<file path="src/rtl/wisc_pkg.sv">
// wisc_pkg: shared widths, RED sequencer state/byte-select encodings and operand bundle.
// Latency: n/a (declarations and one pure helper function only).
// Backpressure: n/a.
package wisc_pkg;

  localparam int WORD_W    = 16;
  localparam int RED_ACC_W = 10;

  // Sequencer state encoding, kept as plain constants for legacy tools.
  localparam logic [1:0] RED_IDLE = 2'd0;
  localparam logic [1:0] RED_ACC  = 2'd1;
  localparam logic [1:0] RED_DONE = 2'd2;

  // Byte order walked by the step counter.
  localparam logic [1:0] RED_SEL_AH = 2'd0;  // A[15:8]
  localparam logic [1:0] RED_SEL_AL = 2'd1;  // A[7:0]
  localparam logic [1:0] RED_SEL_BH = 2'd2;  // B[15:8]
  localparam logic [1:0] RED_SEL_BL = 2'd3;  // B[7:0]

  typedef struct packed {
    logic [WORD_W-1:0] a;
    logic [WORD_W-1:0] b;
  } red_ops_t;

  function automatic logic [7:0] red_sel_byte(input red_ops_t ops, input logic [1:0] sel);
    logic [7:0] v;
    case (sel)
      RED_SEL_AH: v = ops.a[15:8];
      RED_SEL_AL: v = ops.a[7:0];
      RED_SEL_BH: v = ops.b[15:8];
      default:    v = ops.b[7:0];
    endcase
    return v;
  endfunction

endpackage

</file>
<file path="src/rtl/red_seq_unit_if.sv">
// red_seq_unit_if: operand and result handshake bundle for the sequential RED unit.
// Latency: n/a (wires only).
// Backpressure: in_valid/in_ready on the operand side, out_valid/out_ready on the result side.
//   master: issues A/B with in_valid, consumes Sum with out_ready.
//   slave : the RED unit; drives in_ready, out_valid and Sum.
interface red_seq_unit_if #(
  parameter int WIDTH = 16
);
  logic             in_valid;
  logic             in_ready;
  logic [WIDTH-1:0] A;
  logic [WIDTH-1:0] B;
  logic             out_valid;
  logic             out_ready;
  logic [WIDTH-1:0] Sum;

  modport master (
    output in_valid, A, B, out_ready,
    input  in_ready, out_valid, Sum
  );

  modport slave (
    input  in_valid, A, B, out_ready,
    output in_ready, out_valid, Sum
  );
endinterface

</file>
<file path="src/rtl/red_byte_acc.sv">
// red_byte_acc: signed accumulator adding one sign-extended byte per enabled cycle.
// Latency: 1 cycle from i_en to o_acc update.
// Backpressure: none; the owner gates i_en.
//   clk, rst : clock and synchronous active-high reset
//   i_clr    : zero the accumulator (wins over i_en)
//   i_en     : add sext(i_byte) this cycle
//   o_acc    : current accumulator value
module red_byte_acc
  import wisc_pkg::*;
#(
  parameter int ACC_W = RED_ACC_W
) (
  input  logic             clk,
  input  logic             rst,
  input  logic             i_clr,
  input  logic             i_en,
  input  logic [7:0]       i_byte,
  output logic [ACC_W-1:0] o_acc
);
  logic [ACC_W-1:0] r_acc;
  logic [ACC_W-1:0] w_ext;

  assign w_ext = {{(ACC_W-8){i_byte[7]}}, i_byte};
  assign o_acc = r_acc;

  always_ff @(posedge clk) begin
    if (rst) begin
      r_acc <= '0;
    end else if (i_clr) begin
      r_acc <= '0;
    end else if (i_en) begin
      r_acc <= r_acc + w_ext;
    end
  end
endmodule

</file>
<file path="src/rtl/red_seq_unit.sv">
// red_seq_unit: serial RED, four signed bytes summed through one adder, result sign-extended.
// Latency: accept at edge N, out_valid seen after edge N+5 (4 add cycles + 1 result-register cycle).
// Backpressure: in_ready only in IDLE; Sum held stable in DONE until out_ready.
//   clk, rst : clock, synchronous active-high reset (wins over everything)
//   flush    : abandon any in-flight operation, return to IDLE next edge
//   bus      : slave side of red_seq_unit_if (in_valid/in_ready/A/B, out_valid/out_ready/Sum)
module red_seq_unit
  import wisc_pkg::*;
#(
  parameter int WIDTH = WORD_W,
  parameter int ACC_W = RED_ACC_W
) (
  input  logic         clk,
  input  logic         rst,
  input  logic         flush,
  red_seq_unit_if.slave bus
);
  logic [1:0]       r_state;
  logic [1:0]       r_step;
  logic             r_last;   // all four bytes added; next ACC cycle registers Sum
  red_ops_t         r_ops;
  logic [WIDTH-1:0] r_sum;

  logic             w_accept;
  logic             w_acc_clr;
  logic             w_acc_en;
  logic [7:0]       w_byte;
  logic [ACC_W-1:0] w_acc;

  assign w_accept  = (r_state == RED_IDLE) && bus.in_valid && !flush;
  assign w_acc_clr = w_accept || flush;
  assign w_acc_en  = (r_state == RED_ACC) && !r_last && !flush;
  assign w_byte    = red_sel_byte(r_ops, r_step);

  red_byte_acc #(
    .ACC_W (ACC_W)
  ) u_acc (
    .clk    (clk),
    .rst    (rst),
    .i_clr  (w_acc_clr),
    .i_en   (w_acc_en),
    .i_byte (w_byte),
    .o_acc  (w_acc)
  );

  assign bus.in_ready  = (r_state == RED_IDLE);
  assign bus.out_valid = (r_state == RED_DONE);
  assign bus.Sum       = r_sum;

  always_ff @(posedge clk) begin
    if (rst) begin
      r_state <= RED_IDLE;
      r_step  <= '0;
      r_last  <= 1'b0;
      r_ops   <= '0;
      r_sum   <= '0;
    end else if (flush) begin
      // Operands are left as-is; they are reloaded on the next accept.
      r_state <= RED_IDLE;
      r_step  <= '0;
      r_last  <= 1'b0;
      r_sum   <= '0;
    end else begin
      case (r_state)
        RED_IDLE: begin
          if (bus.in_valid) begin
            r_ops.a <= bus.A;
            r_ops.b <= bus.B;
            r_step  <= '0;
            r_last  <= 1'b0;
            r_state <= RED_ACC;
          end
        end
        RED_ACC: begin
          if (!r_last) begin
            r_step <= r_step + 2'd1;
            if (r_step == RED_SEL_BL) begin
              r_last <= 1'b1;
            end
          end else begin
            // Accumulator is final; only now expose it so Sum never shows partials.
            r_sum   <= {{(WIDTH-ACC_W){w_acc[ACC_W-1]}}, w_acc};
            r_last  <= 1'b0;
            r_state <= RED_DONE;
          end
        end
        RED_DONE: begin
          if (bus.out_ready) begin
            r_sum   <= '0;
            r_state <= RED_IDLE;
          end
        end
        default: begin
          r_state <= RED_IDLE;
        end
      endcase
    end
  end
endmodule

</file>
<file path="src/flat_wrapper.sv">
// flat-port wrapper written by rule: the top's interface ports become plain ports
module red_seq_unit_flat import wisc_pkg::*;
#(
  parameter int WIDTH = WORD_W,
  parameter int ACC_W = RED_ACC_W
)
  (clk, rst, flush, bus_in_valid, bus_A, bus_B, bus_out_ready, bus_in_ready, bus_out_valid, bus_Sum);
  red_seq_unit_if #(.WIDTH(WIDTH)) bus_i ();
  input  logic clk;
  input  logic rst;
  input  logic flush;
  input wire logic [$bits(bus_i.in_valid)-1:0] bus_in_valid;
  input wire logic [$bits(bus_i.A)-1:0] bus_A;
  input wire logic [$bits(bus_i.B)-1:0] bus_B;
  input wire logic [$bits(bus_i.out_ready)-1:0] bus_out_ready;
  output wire logic [$bits(bus_i.in_ready)-1:0] bus_in_ready;
  output wire logic [$bits(bus_i.out_valid)-1:0] bus_out_valid;
  output wire logic [$bits(bus_i.Sum)-1:0] bus_Sum;
  assign bus_i.in_valid = bus_in_valid;
  assign bus_i.A = bus_A;
  assign bus_i.B = bus_B;
  assign bus_i.out_ready = bus_out_ready;
  assign bus_in_ready = bus_i.in_ready;
  assign bus_out_valid = bus_i.out_valid;
  assign bus_Sum = bus_i.Sum;
  red_seq_unit #(.WIDTH(WIDTH), .ACC_W(ACC_W)) u_core (.clk(clk), .rst(rst), .flush(flush), .bus(bus_i));
endmodule
</file>
<file path="config.mk">
export PLATFORM = ihp-sg13g2
export DESIGN_NAME = red_seq_unit_flat
export DESIGN_NICKNAME = d
export VERILOG_FILES = /design/src/rtl/wisc_pkg.sv /design/src/rtl/red_seq_unit_if.sv /design/src/rtl/red_byte_acc.sv /design/src/rtl/red_seq_unit.sv /design/src/flat_wrapper.sv
export SDC_FILE = /design/constraint.sdc
export NUM_CORES = 1
export LEC_CHECK = 0
export BUFFER_PORTS_ARGS = -buffer_cell sg13g2_buf_1
export CORE_ASPECT_RATIO = 0.9
export CORE_UTILIZATION = 45
export CTS_CLUSTER_DIAMETER = 50
export DETAILED_ROUTE_END_ITERATION = 7
export GPL_TIMING_DRIVEN = 0
export PLACE_DENSITY = 0.66
export SYNTH_ARGS = -nofsm -noshare
export SYNTH_HDL_FRONTEND = slang
export SYNTH_HIERARCHICAL = 1
export SYNTH_SLANG_ARGS = --single-unit
</file>
<file path="constraint.sdc">
create_clock -name clk -period 2.5 [get_ports clk]
set_clock_uncertainty 0.1 [all_clocks]
set_input_delay 0.25 -clock clk [delete_from_list [all_inputs] [get_ports clk]]
set_output_delay 0.25 -clock clk [all_outputs]
set_load 0.005 [all_outputs]
</file>
==> summary.txt <==
Outcome
  – Outcome: complete, but fails checks
  – Failing checks: max-fanout violations

Critical path
  – Max stage delay on crit path: 0.36 ns
  – Crit path kind: flip-flop to flip-flop
  – Crit path max-delay family: simple AND/OR/NAND/NOR gates
  – Most frequent CP cell: buf_1
  – RR Endpoint: u_core/u_acc/o_acc[9]
  – Worst-path maximum fanout: 8
  – Required @ worst endpoint: 2.61 ns
  – Crit. End Element: flip-flop
  – Critical path depth: 9
  – CP arrival: 2.31 ns
  – Worst-path cell chain: buf_1 -> buf_1 -> mux4_1 -> and2_1 -> or4_1 -> o21ai_1 -> nand4_1 -> a21o_1 -> a21oi_2
  – FF-to-FF setup slack: 0.29 ns
  – Reg2reg path depth: 9
  – R2r startpoint: u_core/r_step[1]
  – Buf/Inv on CP: 2
  – Startpoint Class: flip-flop
  – Worst path slowest cell: mux4_1

Yosys
  – Synth unique cells: 36
  – Mean Syn Cell Area: 17.7 µm²
  – Syn. warnings: 5
  – Seq cells post-synth: 57
  – Predominant post-synthesis flop cell: dfrbpq_1
  – Top cell type's share of synthesized area: 46.8%
  – Synth Instances: 337
  – Post-Syn Area: 0.00597 mm²
  – Synth top area cells: dfrbpq_1 47%, a21oi_2 7.5%, nand2_2 5.5%
  – Post-synthesis sequential area ratio: 46.8%
  – Synth area leader: dfrbpq_1

CTS
  – Deepest level of the CTS H-tree: 4
  – Clock buffer depth: 2
  – Clk sink count: 57
  – Clk root buf: buf_4
  – Inserted Clock Buffers: 17
  – Worst-path clk slew: 0.03 ns
  – CTS tree: built
  – Post-CTS Resized: 0
  – Clock Latency Late Sink: 0.33 ns

GRT
  – Largest net degree at the start of global routing: 17
  – GRT Util Overall: 7.07%
  – Global-route wire length before repair: 18200 µm
  – Number of global-route vias before repair: 2999
  – Initial antenna violation count: 0
  – Total gr overflow: 0

STA
  – Achievable Freq: 0.453 GHz
  – Max-fanout violation count: 1
  – Final-report hold violation count: 0
  – Final Cycle Share: 88.3%
  – Slew @ Worst Pin: 0.467 ns
  – Max Slew Vio Count: 0
  – TNS Setup: 0 ns
  – Final setup viols: 0
  – Hold slack: 0.0339 ns
  – Worst rel slew slack: 81.4%
  – RSZ-0062 raised after global routing: false
  – Post-route minimum period: 2.21 ns

Hold path
  – Hold path endpoint: u_core/r_state[1]
  – Hold Path Stages: 3
  – Hold Crit Start: bus_out_ready
  – Hold Path Class: input pin to flip-flop

Floorplanning
  – Die Y: 144 µm
  – Core Box Area: 0.0128 mm²
  – IO Pins: 55
  – Initial core utilization: 46.7%
  – Tap Cells: 0
  – Die X: 156 µm
  – Die area: 0.0226 mm²
  – Cell row count: 28

Drt
  – # DRC: 0
  – Metal3 Wirelength: 4670 µm
  – Via Count: 2833
  – ANT nets after route: 0
  – Via density: 5.46
  – Metal4 routed WL: 284 µm
  – Metal2 Wirelength: 6200 µm
  – First DRT Iteration DRCs: 101
  – WL per Instance: 21.5 µm
  – DRT Pass-1 Iters: 4
  – Routed wire length: 11200 µm

Placed design
  – Port-buffer cells: 54
  – Final GP Congestion: 0.520
  – Post-detail-place hpwl: 8760 µm

Cells and area
  – FILL cells: 661
  – Layout cell share with drive strength beyond 1: 18.1%
  – Final #Nets: 551
  – Most common cell after layout, fill and taps aside: buf_1
  – Most frequent cells in the layout: 81 x buf_1, 57 x dfrbpq_1, 57 x tiehi
  – Register Area: 0.00279 mm²
  – Ant. Diodes: 0
  – Combined area of the multi-input logic cells: 0.00282 mm²
  – Layout area overhead: 31.3%

Pwr
  – Tot Pwr: 2200 µW
  – Worst IR Drop VDD: 5.20 mV
  – Lkg Pwr: 0.359 µW
  – Power per cell area: 280 mW/mm²

Run
  – Max-Cap Viols: 0
-- cells in the mapped netlist (all sizes together) (3+ instances only) --
cell         number
buf              22
dfrbpq           57
a221oi            4
nor2             22
a22oi             7
nand2b            5
nand2            74
dlygate4sd2       3
or2               6
a21oi            42
and2             16
mux4              8
nor2b             3
nor3              5
nand3             6
or4               4
xor2              4
inv               5
o21ai             7
nor4              4
xnor2             6
a21o             17
-- stage by stage --
step	std cells	cell area [µm²]	setup slack (ns)	util, %
floorplan	392	6370	0.690	-
global placement	446	6760	0.482	52.8
detailed placement	463	6890	0.301	53.8
CTS	519	7840	0.289	61.2
global route	519	7840	0.136	61.2
finish	519	7840	0.293	61.2
-- worst max path at each step --
stage	slack (ns)	to	from
3_3_place_gp	0.48	u_core/u_acc/o_acc[9]	u_core/r_step[1]
5_1_grt	0.14	u_core/u_acc/o_acc[9]	u_core/r_step[1]
2_1_floorplan	0.69	u_core/u_acc/o_acc[9]	u_core/r_step[1]
3_5_place_dp	0.30	u_core/u_acc/o_acc[9]	u_core/r_step[1]
6_report	0.29	u_core/u_acc/o_acc[9]	u_core/r_step[1]
4_1_cts	0.29	u_core/u_acc/o_acc[9]	u_core/r_step[1]
-- layout make-up --
class	count	area share, %
Tie cell	57	5.28
Timing Repair Buffer	103	13.2
Buffer	25	4.07
Clock buffer	17	5.00
Inverter	5	0.347
Clock inverter	7	0.486
Sequential cell	57	35.6
Multi-Input combinational cell	248	36.0
-- where the power goes --
part | internal, µW | switching (µW) | total [µW]
Sequential | 1260 | 8.11 | 1270
Clock | 489 | 277 | 766
Combinational | 80.2 | 80.2 | 160
Total | 1830 | 365 | 2200
-- layer usage --
| metal | GRT usage, % | part of all wire (%) | vias up |
|---|---|---|---|
| Metal1 | - | - | 1516 |
| Metal2 | 18.2 | 56 | 1258 |
| Metal3 | 10.8 | 42 | 57 |
| Metal4 | 0 | 2.5 | 2 |
| Metal5 | 0 | 0.090 | - |
-- sequential cells by signal (all words and copies together), names as in the netlist --
register	flops
u_core/u_acc/o_acc	10
u_core/r_state	2
u_core/r_ops	32
u_core/bus.Sum	10
u_core/r_step	2
u_core/r_last	1
-- tightest hold or removal path, stage by stage --
cell and delay (ns):
buf_1 0.06, nand2b_1 0.07, a21oi_1 0.05
-- logic make-up after synthesis --
logic type	Yosys count	share of synthesized area, %
XOR/XNOR	10	2.43
AND/OR/NAND/NOR	151	22.9
AO/OA/AOI/OAI	77	16.1
other	2	0.243
multiplexers	10	5.71
flip-flops	57	46.8
buffers and inverters	30	5.80
-- what timing repair did --
action | 4_1_cts | 5_1_grt
hold buffers | 32 | 0
setup buffers | 0 | 0
endpoints found under the hold margin | 32 | 0
Power figures use the tool's default switching activity.
